<file path="src/rtl/mult32_seq_pkg.sv">
// Shared definitions for the mult32_seq shift-add multiplier and its ALU stall logic.
// Holds the FSM state type, iteration count and datapath width.
package mult32_seq_pkg;

  localparam int unsigned DATA_W    = 32;
  localparam int unsigned MUL_ITERS = 32;
  localparam int unsigned CNT_W     = $clog2(MUL_ITERS);

  localparam logic [CNT_W-1:0] CNT_LAST = CNT_W'(MUL_ITERS - 1);

  typedef enum logic [1:0] {
    ST_IDLE = 2'd0,
    ST_BUSY = 2'd1,
    ST_DONE = 2'd2
  } state_t;

  // Partial-product select: the multiplicand contributes only when the current multiplier bit is set.
  function automatic logic [DATA_W-1:0] gate_operand(input logic [DATA_W-1:0] op,
                                                      input logic              en);
    return op & {DATA_W{en}};
  endfunction

endpackage

</file>
<file path="src/rtl/mult32_seq_if.sv">
// Operand/result handshake bundle between the ALU operand latch, mult32_seq and writeback.
// master = ALU side, slave = multiplier side.
interface mult32_seq_if;
  import mult32_seq_pkg::*;

  logic              in_valid;
  logic              in_ready;
  logic [DATA_W-1:0] a;
  logic [DATA_W-1:0] b;
  logic              out_valid;
  logic              out_ready;
  logic [DATA_W-1:0] product;
  logic              busy;

  modport master (
    output in_valid,
    output a,
    output b,
    output out_ready,
    input  in_ready,
    input  out_valid,
    input  product,
    input  busy
  );

  modport slave (
    input  in_valid,
    input  a,
    input  b,
    input  out_ready,
    output in_ready,
    output out_valid,
    output product,
    output busy
  );

endinterface

</file>
<file path="src/rtl/mult32_seq_add32.sv">
// 32-bit adder used for the accumulate step of mult32_seq.
// Byte-sliced ripple: each slice consumes the carry of the slice below it.
module mult32_seq_add32
  import mult32_seq_pkg::*;
(
  input  logic [DATA_W-1:0] a,
  input  logic [DATA_W-1:0] b,
  input  logic              cin,
  output logic [DATA_W-1:0] sum,
  output logic              cout
);

  localparam int unsigned SLICE_W = 8;
  localparam int unsigned SLICES  = DATA_W / SLICE_W;

  logic               carry;
  logic [SLICE_W:0]   slice_sum;

  always_comb begin
    sum       = '0;
    carry     = cin;
    slice_sum = '0;
    for (int unsigned i = 0; i < SLICES; i++) begin
      slice_sum = {1'b0, a[i*SLICE_W +: SLICE_W]}
                + {1'b0, b[i*SLICE_W +: SLICE_W]}
                + {{SLICE_W{1'b0}}, carry};
      sum[i*SLICE_W +: SLICE_W] = slice_sum[SLICE_W-1:0];
      carry                     = slice_sum[SLICE_W];
    end
    cout = carry;
  end

endmodule

</file>
<file path="src/rtl/mult32_seq.sv">
// Multi-cycle 32x32 shift-add multiplier returning the low 32 bits of a*b.
// One multiplier bit per cycle; optional early exit once the remaining multiplier bits are zero.
module mult32_seq
  import mult32_seq_pkg::*;
#(
  parameter bit EARLY_EXIT = 1'b0
) (
  input  logic         clk,
  input  logic         rst,
  mult32_seq_if.slave  bus
);

  state_t            state;
  state_t            state_nx;

  logic [DATA_W-1:0] acc;
  logic [DATA_W-1:0] a_sh;
  logic [DATA_W-1:0] b_sh;
  logic [CNT_W-1:0]  cnt;

  logic              accept;
  logic              step;
  logic [DATA_W-1:0] addend;
  logic [DATA_W-1:0] add_sum;
  logic              add_cout_unused;

  assign addend = gate_operand(a_sh, b_sh[0]);

  mult32_seq_add32 u_add32 (
    .a    (acc),
    .b    (addend),
    .cin  (1'b0),
    .sum  (add_sum),
    .cout (add_cout_unused)
  );

  always_ff @(posedge clk) begin
    if (rst) begin
      state <= ST_IDLE;
    end else begin
      state <= state_nx;
    end
  end

  always_comb begin
    state_nx      = state;
    accept        = 1'b0;
    step          = 1'b0;
    bus.in_ready  = 1'b0;
    bus.out_valid = 1'b0;
    bus.busy      = 1'b0;
    unique case (state)
      ST_IDLE: begin
        bus.in_ready = 1'b1;
        if (bus.in_valid) begin
          accept   = 1'b1;
          state_nx = ST_BUSY;
        end
      end
      ST_BUSY: begin
        bus.busy = 1'b1;
        // Early exit skips the (zero) add; the fixed count still caps the run at MUL_ITERS.
        if (EARLY_EXIT && (b_sh == '0)) begin
          state_nx = ST_DONE;
        end else begin
          step = 1'b1;
          if (cnt == CNT_LAST) begin
            state_nx = ST_DONE;
          end
        end
      end
      ST_DONE: begin
        bus.busy      = 1'b1;
        bus.out_valid = 1'b1;
        if (bus.out_ready) begin
          state_nx = ST_IDLE;
        end
      end
      default: begin
        state_nx = ST_IDLE;
      end
    endcase
  end

  always_ff @(posedge clk) begin
    if (rst) begin
      acc  <= '0;
      a_sh <= '0;
      b_sh <= '0;
      cnt  <= '0;
    end else if (accept) begin
      acc  <= '0;
      a_sh <= bus.a;
      b_sh <= bus.b;
      cnt  <= '0;
    end else if (step) begin
      acc  <= add_sum;
      a_sh <= a_sh << 1;
      b_sh <= b_sh >> 1;
      cnt  <= cnt + 1'b1;
    end
  end

  // acc only moves on accept/step, so the result holds through DONE and the following IDLE.
  assign bus.product = acc;

endmodule

</file>
<file path="src/flat_wrapper.sv">
// flat-port wrapper written by rule: the top's interface ports become plain ports
module mult32_seq_flat import mult32_seq_pkg::*;
#(
  parameter bit EARLY_EXIT = 1'b0
)
  (clk, rst, bus_in_valid, bus_a, bus_b, bus_out_ready, bus_in_ready, bus_out_valid, bus_product, bus_busy);
  mult32_seq_if bus_i ();
  input  logic clk;
  input  logic rst;
  input wire logic [$bits(bus_i.in_valid)-1:0] bus_in_valid;
  input wire logic [$bits(bus_i.a)-1:0] bus_a;
  input wire logic [$bits(bus_i.b)-1:0] bus_b;
  input wire logic [$bits(bus_i.out_ready)-1:0] bus_out_ready;
  output wire logic [$bits(bus_i.in_ready)-1:0] bus_in_ready;
  output wire logic [$bits(bus_i.out_valid)-1:0] bus_out_valid;
  output wire logic [$bits(bus_i.product)-1:0] bus_product;
  output wire logic [$bits(bus_i.busy)-1:0] bus_busy;
  assign bus_i.in_valid = bus_in_valid;
  assign bus_i.a = bus_a;
  assign bus_i.b = bus_b;
  assign bus_i.out_ready = bus_out_ready;
  assign bus_in_ready = bus_i.in_ready;
  assign bus_out_valid = bus_i.out_valid;
  assign bus_product = bus_i.product;
  assign bus_busy = bus_i.busy;
  mult32_seq #(.EARLY_EXIT(EARLY_EXIT)) u_core (.clk(clk), .rst(rst), .bus(bus_i));
endmodule
</file>
<file path="config.mk">
export PLATFORM = ihp-sg13g2
export DESIGN_NAME = mult32_seq_flat
export DESIGN_NICKNAME = d
export VERILOG_FILES = /design/src/rtl/mult32_seq_pkg.sv /design/src/rtl/mult32_seq_if.sv /design/src/rtl/mult32_seq_add32.sv /design/src/rtl/mult32_seq.sv /design/src/flat_wrapper.sv
export SDC_FILE = /design/constraint.sdc
export NUM_CORES = 1
export LEC_CHECK = 0
export BUFFER_PORTS_ARGS = -buffer_cell sg13g2_buf_2
export CELL_PAD_IN_SITES_DETAIL_PLACEMENT = 0
export CELL_PAD_IN_SITES_GLOBAL_PLACEMENT = 1
export CORE_MARGIN = 25
export CORE_UTILIZATION = 49
export DETAILED_ROUTE_END_ITERATION = 10
export PLACE_DENSITY = 0.95
export REMOVE_ABC_BUFFERS = 1
export SLEW_MARGIN = 0
export SYNTH_ARGS = -nofsm -noshare
export SYNTH_HDL_FRONTEND = slang
export SYNTH_SLANG_ARGS = --single-unit
export TNS_END_PERCENT = 50
</file>
<file path="constraint.sdc">
create_clock -name clk -period 5.5 [get_ports clk]
set_clock_uncertainty 0.05 [all_clocks]
set_input_delay 0 -clock clk [delete_from_list [all_inputs] [get_ports clk]]
set_output_delay 0 -clock clk [all_outputs]
set_load 0.05 [all_outputs]
</file>
==> summary.txt, run 1 <==
clock root buffer: buf_8
most numerous cell in the Yosys netlist: nand2_1
Final WS setup: 2.448 ns
critical-path maximum fanout: 8
initial antenna violation count: 0
post-synthesis sequential area ratio: 0.4172
H-tree depth: 4
placed cells: 1051
Final Max Slew Viols: 0
n_taps: 0
endpoints failing hold: 0
GRT Util Overall: 0.08327
worst skew pair latency: 0.31 ns
CP cell instances: buf_1 > buf_1 > o21ai_1 > and3_1 > a221oi_1 > nor3_1 > a221oi_1 > a21oi_1 > nor4_2 > nand3_1 > o21ai_1 > o21ai_1 > a221oi_1 > mux2_1 > a221oi_1 > mux2_1
Via density: 5.781
# nets final: 1212
post-synth top area share: 0.4172
CTS buffer count: 17
failing checks: fanout limit
crit end category: flop
Die Area: 42900 um^2
Worst path slowest cell: a221oi_1
final wirelength: 26570 um
DRT iter0 DRCs: 478
Worst Tran Pin Value: 0.4363 ns
Crit Reg-Reg Startpoint: u_core.b_sh[0]
type of the tightest min-delay check: input port to flop
Metal4 Wirelength: 837 um
min cycle time layout: 3.052 ns
DP Wirelength: 19990 um
post-synthesis simple-gate area fraction: 0.2231
global route overflow: 0
Final Util: 0.6408
Worst Path Arrival: 3.19 ns
Metal4 GRT Util: 0.001349
RSZ-0062 raised after global routing: false
Compound-Gate Fraction of Synth Area: 0.2149
Fmax achieved: 327.7 MHz
predominant post-synthesis flop cell: dfrbpq_1
dpl ws: 2.456 ns
postcts setup bufs: 0
largest net degree at the start of global routing: 17
multiplexer share of the synthesized area: 0.003000
number of global-route vias before repair: 6568
synth top area cells: dfrbpq_1 (42%), a21oi_1 (8.3%), nand2_1 (7.4%), a22oi_1 (7.2%), nor2_1 (6.2%)
Yosys cell types: 34
final worst path period share: 0.5549
Max VDD drop: 4.107 mV
CTS Buffer Depth: 2
diode count: 0
Mapped Area: 12100 um^2
Routed WL per cell: 23.08 um
top-level port count: 103
Leak: 636.8 nW
Area Growth Syn to Fin: 28.45%
DRC viols: 0
combinational family with the most area after synthesis: simple AND/OR/NAND/NOR gates
Final Non-Filler Cells: 1151
startpoint types: flop
vias: 6654
Max-Slew Margin vs Limit: 0.8260
FF-to-FF setup slack: 2.45 ns
synthesized flop and latch total: 103
CTS clk-pin slew, worst paths: 0.03 ns
Final GP Congestion: 0.5178
PortBufs: 102
# resized after CTS: 0
TritonCTS Sinks: 103
Synth warnings: 1
Die Wd: 207.1 um
reg2reg path depth: 16
Data required, critical path: 5.64 ns
DR pass1 iterations: 5
max cap viols: 0
reg2reg end: u_core.bus.product[30]
core area: 24250 um^2
GR Util Metal2: 0.2089
layout cell share with drive strength beyond 1: 0.1086
Syn Inst Count: 863
total negative slack: 0 ns
CTS tree: built
Synth area leader: dfrbpq_1
setup violators final: 0
Worst path max stage delay: 0.39 ns
die height: 207.1 um
Detail Route Antenna Nets: 0
Synth top cells by count: nand2_1 (123), a21oi_1 (111), nor2_1 (104)
Critical Path Source: u_core.b_sh[0]
Metal3 routed WL: 11730 um
WL Metal2: 14000 um
hold depth: 4
Mean Syn Cell Area: 14.02 um^2
Worst Setup EP: u_core.bus.product[30]
grt Metal3 use: 0.1312
max-fanout violation count: 1
global routing's busiest layer: Metal2
Initial Util: 0.4989
crit path kind: flop to flop
most frequent CP cell: a221oi_1
status: finished, violations left
Pwr Density: 123.7 nW/um^2
# rows: 41
xor and xnor area share after synthesis: 0.06720
first-pass GRT wire length: 41640 um
[layout make-up]
type / instances / area, um^2
Clock buffer: 17 / 749.3
Clock inverter: 9 / 48.99
Fill cell: 1234 / 8711
Inverter: 20 / 114.3
Multi-Input combinational cell: 647 / 6149
Sequential cell: 103 / 5046
Tie cell: 103 / 747.5
Timing Repair Buffer: 252 / 2685
[logic make-up (layout without fill, tap and decap cells)]
kind of cell	after synthesis	count (layout)
muxes	2	2
DFF	103	103
buffers and inverters	112	298
xor gates and xnor gates	56	56
other	1	103
AOI/OAI and AO/OA	259	259
and+or+nand+nor	330	330
[how the worst min path moves through the flow]
stage,from,to
after floorplan,rst,u_core.a_sh[0]
after global placement,bus_b[31],u_core.b_sh[31]
after detailed placement,bus_b[31],u_core.b_sh[31]
after CTS,bus_b[31],u_core.b_sh[31]
after global routing,bus_b[31],u_core.b_sh[31]
final,bus_b[31],u_core.b_sh[31]
[worst max-delay path, delay by kind of cell (launching register included)]
family / cells / cell delay (ns)
buf+inv: 2 / 0.36
compound gates: 8 / 1.42
mux: 2 / 0.38
flops: 1 / 0.20
simple gates: 4 / 0.54
[layer usage]
metal,up-vias,share of wire
Metal3,146,0.44
Metal1,3513,-
Metal2,2995,0.53
Metal4,0,0.032
Metal5,-,0
[per-stage QoR]
step / power (mW) / cell area [um^2] / hold WS, ns
floorplan: 1.158 / 12060 / 0.002717
global placement: 1.223 / 13530 / 0.1330
detailed placement: 1.225 / 13530 / 0.1347
CTS: 1.931 / 15540 / 0.1907
global route: 1.982 / 15540 / 0.2005
finish: 1.923 / 15540 / 0.2069
[cells in the final DEF (no fill, tap or decap), types with 15 or more instances in the layout]
cell type / netlist / final
nand2_1: 123 / 123
a21oi_1: 111 / 111
nor2_1: 104 / 104
dfrbpq_1: 103 / 103
tiehi: 1 / 103
buf_2: 12 / 102
a22oi_1: 80 / 80
buf_1: 71 / 76
dlygate4sd3_1: 0 / 74
o21ai_1: 46 / 46
xnor2_1: 38 / 38
inv_1: 19 / 28
nand3_1: 24 / 24
xor2_1: 18 / 18
buf_16: 0 / 16
nor3_1: 15 / 15
[sequential cells by signal, summed over array words and instances, names as in the netlist]
name / cells
u_core.cnt: 5
u_core.a_sh: 32
u_core.state: 2
u_core.bus.product: 32
u_core.b_sh: 32
[report_power, final]
| group | internal, mW | switching (mW) | total, mW |
|---|---|---|---|
| combinational | 0.0777 | 0.0969 | 0.175 |
| sequential | 1.06 | 0.0222 | 1.08 |
| clock | 0.441 | 0.229 | 0.670 |
[what timing repair did]
item                                    in CTS  in global routing
hold buffers                                74                  0
hold endpoints to repair                    69                  0
endpoints found under the setup margin       0                  0
No activity file was read; power rests on OpenSTA's default activity.
==> inputs of run 2 (changes only) <==
CORE_UTILIZATION = 45   (was 49)
PLACE_DENSITY = 0.94   (was 0.95)
clock period = 2.87 ns   (was 5.5 ns; I/O delays follow)
==> summary.txt, run 2 (synthesis gave the netlist of run 1 again) <==
Worst Path Arrival: 2.78 ns (-0.41 ns)
n_taps: 0 (unchanged)
DRT iter0 DRCs: 353 (-26%)
max-fanout violation count: 1 (unchanged)
fill count: 1387 (+12%)
Metal3 routed WL: 11820 um (+0.76%)
initial antenna violation count: 0 (unchanged)
CTS Buffer Depth: 2 (unchanged)
min cycle time layout: 2.643 ns (-0.4091 ns)
Pwr Density: 236.2 nW/um^2 (+91%)
top-level port count: 103 (unchanged)
endpoints failing hold: 0 (unchanged)
CP cell instances: a22oi_1 > nor2_2 > a221oi_1 > nor3_1 > a221oi_1 > buf_2 > a21oi_2 > nor4_2 > and4_2 > a21oi_1 > or3_1 > a221oi_1 > mux2_1 > a221oi_1 > mux2_1
worst skew pair latency: 0.30 ns (about the same)
placed cells: 1053 (+0.19%)
crit end category: flop
startpoint types: flop
most frequent CP cell: a221oi_1
Crit Reg-Reg Startpoint: u_core.a_sh[0]
max cap viols: 0 (unchanged)
status: finished, violations left
number of global-route vias before repair: 6722 (+2.3%)
largest net degree at the start of global routing: 17 (unchanged)
DRC viols: 0 (unchanged)
CTS clk-pin slew, worst paths: 0.03 ns (about the same)
Worst path slowest cell: and4_2
PortBufs: 102 (unchanged)
crit path kind: flop to flop
Die Area: 45780 um^2 (+6.7%)
Final Max Slew Viols: 0 (unchanged)
Final Non-Filler Cells: 1156 (+0.43%)
global route overflow: 0 (unchanged)
final worst path period share: 0.9208 (+0.3659)
Placed Area: 13550 um^2 (+0.12%)
Metal4 Wirelength: 802 um (-4.2%)
Pwr Total: 3.686 mW (+92%)
critical-path maximum fanout: 5 (-3)
CTS tree: built
Fmax achieved: 378.4 MHz (+15%)
# nets final: 1217 (+0.41%)
reg2reg end: u_core.bus.product[30]
commonest non-fill, non-tap cell in the layout: nand2_1
clock root buffer: buf_8
Final GP Congestion: 0.5310 (+2.5%)
core area: 25910 um^2 (+6.8%)
Final Cell Area: 15600 um^2 (+0.41%)
Data required, critical path: 3.01 ns (-2.63 ns)
reg2reg path depth: 15 (-1)
final wirelength: 26980 um (+1.5%)
Final Util: 0.6022 (-0.03856)
FF-to-FF setup slack: 0.23 ns (-2.22 ns)
Via density: 5.698 (-1.4%)
Detail Route Antenna Nets: 0 (unchanged)
TritonCTS Sinks: 103 (unchanged)
Worst Setup EP: u_core.bus.product[30]
CTS buffer count: 17 (unchanged)
layout cell share with drive strength beyond 1: 0.1125 (+0.003856)
Area Growth Syn to Fin: 28.97%
die height: 214.0 um (+3.3%)
setup violators final: 0 (unchanged)
Initial Util: 0.4669 (-0.03193)
Routed WL per cell: 23.33 um (+1.1%)
DP Wirelength: 20160 um (+0.84%)
DR pass1 iterations: 4 (-1)
most frequent cells in the layout: nand2_1 (123), a21oi_1 (111), buf_2 (105)
type of the tightest min-delay check: input port to flop
Worst path max stage delay: 0.23 ns (-0.16 ns)
Critical Path Source: u_core.a_sh[0]
Max VDD drop: 7.406 mV (+80%)
GRT Util Overall: 0.07961 (-0.003662)
Worst Tran Pin Value: 0.3744 ns (-0.06197 ns)
diode count: 0 (unchanged)
# rows: 42 (+2.4%)
WL Metal2: 14350 um (+2.6%)
Leak: 734.0 nW (+15%)
failing checks: fanout limit
first-pass GRT wire length: 42850 um (+2.9%)
Max-Slew Margin vs Limit: 0.8507 (+0.02471)
Die Wd: 214.0 um (+3.3%)
vias: 6587 (-1.0%)
total negative slack: 0 ns (unchanged)
H-tree depth: 4 (unchanged)
-- run 2: changes by cell type in the layout (fill, tap and decap cells not counted) --
cell	change
and4_1	-1
dfrbpq_1	-1
dlygate4sd3_1	+2
dfrbpq_2	+1
buf_2	+3
and4_2	+1
-- run 2: routing by layer --
metal,vias up,global-route usage,part of all wire
Metal5,-,0,0
Metal4,0,0.002218,0.030
Metal3,132,0.1239,0.44
Metal2,2932,0.2007,0.53
Metal1,3523,-,-
-- run 2: per-stage QoR --
step / hold WS (ns) / setup WS [ns]
2_1_floorplan: 0.002717 / -0.2798
3_3_place_gp: 0.1236 / 0.1778
3_5_place_dp: 0.1279 / 0.1187
4_1_cts: 0.2023 / 0.1159
5_1_grt: 0.2098 / -0.01760
6_report: 0.2326 / 0.2272
-- run 2: critical path: cells and delay by family (launching register included) --
family / cells / cell delay (ns)
flops: 1 / 0.21
compound gates: 7 / 1.00
mux: 2 / 0.38
simple gates: 5 / 0.75
buf+inv: 1 / 0.14
-- run 2: final cells by class --
type / count / area [um^2] / share of cell area
clock inverters: 9 / 48.99 / 0.003140
tie cells: 103 / 747.5 / 0.04791
repair buffers: 257 / 2745 / 0.1759
inverters: 20 / 114.3 / 0.007326
clock buffers: 17 / 749.3 / 0.04802
flip-flops and latches: 103 / 5048 / 0.3235
multi-input cells: 647 / 6151 / 0.3942
-- run 2: timing repair --
action	4_1_cts	5_1_grt
endpoints found under the hold margin	66	0
hold buffers	76	0
resized for setup	0	4
setup buffers	0	1
endpoints found under the setup margin	0	1
-- run 2: power breakdown --
part	switching, mW	internal (mW)
clock network	0.439	0.845
logic	0.184	0.150
registers	0.0439	2.02
total	0.667	3.02
-- run 2: how the worst min path moves through the flow --
stage             startpoint              end  slack [ns]  cells after the start
3_3_place_gp       bus_b[31]  u_core.b_sh[31]        0.12                      3
6_report           bus_a[29]  u_core.a_sh[29]        0.23                      4
2_1_floorplan            rst   u_core.a_sh[0]       0.003                      1
3_5_place_dp       bus_b[31]  u_core.b_sh[31]        0.13                      3
5_1_grt            bus_a[11]  u_core.a_sh[11]        0.21                      4
4_1_cts        bus_out_ready  u_core.state[1]        0.20                      4
==> inputs of run 3 (changes only) <==
REMOVE_ABC_BUFFERS = not set   (was 1)
==> summary.txt, run 3 (synthesis gave the netlist of run 1 again) <==
status: finished, violations left
failing checks: fanout limit
Final Non-Filler Cells: 1160 (+0.35%)
Comb power frac: 0.089 (-0.002)
Final WS setup: 0.1217 ns (-0.1055 ns)
initial antenna violation count: 0 (unchanged)
fill count: 1375 (-0.87%)
GRT Util Overall: 0.07818 (-0.001424)
crit path kind: flop to flop
layout cell share with drive strength beyond 1: 0.1155 (+0.003060)
vias: 6652 (+0.99%)
clock network power share: 0.347 (about the same)
# nets final: 1221 (+0.33%)
Detail Route Antenna Nets: 0 (unchanged)
Metal3 routed WL: 11940 um (+1.0%)
reg2reg end: u_core.bus.product[30]
DP Wirelength: 20590 um (+2.1%)
Die Wd: 214.0 um (unchanged)
WL Metal2: 14100 um (-1.8%)
endpoints failing hold: 0 (unchanged)
TritonCTS Sinks: 103 (unchanged)
Max-Slew Margin vs Limit: 0.8815 (+0.03076)
CTS Buffer Depth: 2 (unchanged)
commonest non-fill, non-tap cell in the layout: nand2_1
Die Area: 45780 um^2 (unchanged)
CTS clk-pin slew, worst paths: 0.03 ns (about the same)
Initial Util: 0.4669 (unchanged)
Worst Setup EP: u_core.bus.product[30]
dpl ws: 0.009856 ns (-0.1089 ns)
Routed WL per cell: 23.21 um (-0.54%)
Fmax achieved: 363.9 MHz (-3.8%)
core area: 25910 um^2 (unchanged)
setup violators final: 0 (unchanged)
Crit Reg-Reg Startpoint: u_core.a_sh[0]
Final GP Congestion: 0.5209 (-1.9%)
Area Growth Syn to Fin: 28.85% (about the same)
global route overflow: 0 (unchanged)
GR Util Metal2: 0.1921 (-0.008677)
Final Cell Area: 15590 um^2 (about the same)
max cap viols: 0 (unchanged)
first-pass GRT wire length: 41930 um (-2.2%)
Via density: 5.734 (+0.64%)
DRC viols: 0 (unchanged)
crit end category: flop
sequential share of power: 0.564 (+0.003)
Metal4 Wirelength: 878 um (+9.5%)
Max VDD drop: 22.77 mV (+210%)
DRT iter0 DRCs: 339 (-4.0%)
diode count: 0 (unchanged)
Final Util: 0.6017 (about the same)
final wirelength: 26920 um (-0.19%)
sw frac: 0.1788 (-0.002154)
FF-to-FF setup slack: 0.12 ns (-0.11 ns)
most frequent cells in the layout: nand2_1 (123), a21oi_1 (111), buf_2 (105)
H-tree depth: 4 (unchanged)
Worst Tran Pin Value: 0.2972 ns (-0.07713 ns)
Placed Area: 13570 um^2 (+0.16%)
number of global-route vias before repair: 6593 (-1.9%)
Data required, critical path: 3.00 ns (about the same)
min cycle time layout: 2.748 ns (+0.1055 ns)
die height: 214.0 um (unchanged)
type of the tightest min-delay check: input port to flop
max-fanout violation count: 1 (unchanged)
P_sw: 0.6562 mW (-1.6%)
Final Max Slew Viols: 0 (unchanged)
Pint: 3.014 mW (-0.15%)
Metal4 GRT Util: 0.002603 (+0.0003857)
critical-path maximum fanout: 5 (unchanged)
CTS buffer count: 17 (unchanged)
global routing's busiest layer: Metal2
top-level port count: 103 (unchanged)
worst skew pair latency: 0.30 ns (about the same)
reg2reg path depth: 15 (unchanged)
CTS tree: built
Pwr Density: 235.5 nW/um^2 (-0.32%)
startpoint types: flop
Worst Path Arrival: 2.88 ns (+0.10 ns)
clock root buffer: buf_8
n_taps: 0 (unchanged)
grt Metal3 use: 0.1253 (+0.001435)
final worst path period share: 0.9576 (+0.03677)
Critical Path Source: u_core.a_sh[0]
Leak: 738.4 nW (+0.59%)
# rows: 42 (unchanged)
placed cells: 1055 (+0.19%)
largest net degree at the start of global routing: 17 (unchanged)
DR pass1 iterations: 5 (+1)
PortBufs: 102 (unchanged)
[run 3: cell type report]
class	count	area (um^2)	area share
Timing Repair Buffer	261	2718	0.1743
Tie cell	103	747.5	0.04795
Clock inverter	9	48.99	0.003142
Inverter	20	114.3	0.007332
Multi-Input combinational cell	647	6162	0.3953
Sequential cell	103	5049	0.3239
Clock buffer	17	749.3	0.04807
[run 3: timing repair]
item	CTS	global route
resized for setup	0	7
endpoints found under the hold margin	66	0
setup endpoints to repair	0	2
hold buffers	69	0
setup buffers	0	10
[run 3: power groups by stage]
| stage | sequential, mW | combinational, mW | clock (mW) |
|---|---|---|---|
| floorplan | 2.06 | 0.194 | 0 |
| global placement | 2.08 | 0.259 | 0 |
| detailed placement | 2.09 | 0.264 | 0 |
| CTS | 2.07 | 0.322 | 1.30 |
| global route | 2.08 | 0.361 | 1.35 |
| finish | 2.07 | 0.327 | 1.27 |
[run 3: per-layer routing]
metal,share of wire,vias up
Metal5,0.00022,-
Metal4,0.033,2
Metal3,0.44,141
Metal2,0.52,2980
Metal1,-,3529
[run 3: stage by stage]
stage	hold slack, ns	TNS (ns)	total power, mW
finish	0.2267	0	3.671
global route	0.2049	-0.02656	3.783
CTS	0.1940	0	3.690
detailed placement	0.1191	0	2.351
global placement	0.1168	0	2.344
floorplan	0.05576	0	2.252
[run 3: worst min path at each step]
stage / to / depth (start not counted) / startpoint / slack (ns)
detailed placement: u_core.b_sh[31] / 2 / rst / 0.12
global placement: u_core.a_sh[0] / 2 / rst / 0.12
finish: u_core.state[1] / 4 / bus_out_ready / 0.23
floorplan: u_core.a_sh[0] / 2 / bus_a[0] / 0.06
CTS: u_core.state[1] / 4 / bus_out_ready / 0.19
global route: u_core.state[1] / 4 / bus_out_ready / 0.20
[run 3: worst max-delay path, stage by stage, from the launching register on]
cell      delay (ns)
dfrbpq_1        0.22
a22oi_1         0.16
nor2_2          0.09
a221oi_1        0.26
nor3_2          0.09
a221oi_1        0.20
buf_2           0.16
a21oi_2         0.07
nor4_2          0.14
and4_2          0.21
a21oi_1         0.04
or3_1           0.18
a221oi_1        0.19
mux2_1          0.20
a221oi_1        0.17
mux2_1          0.20
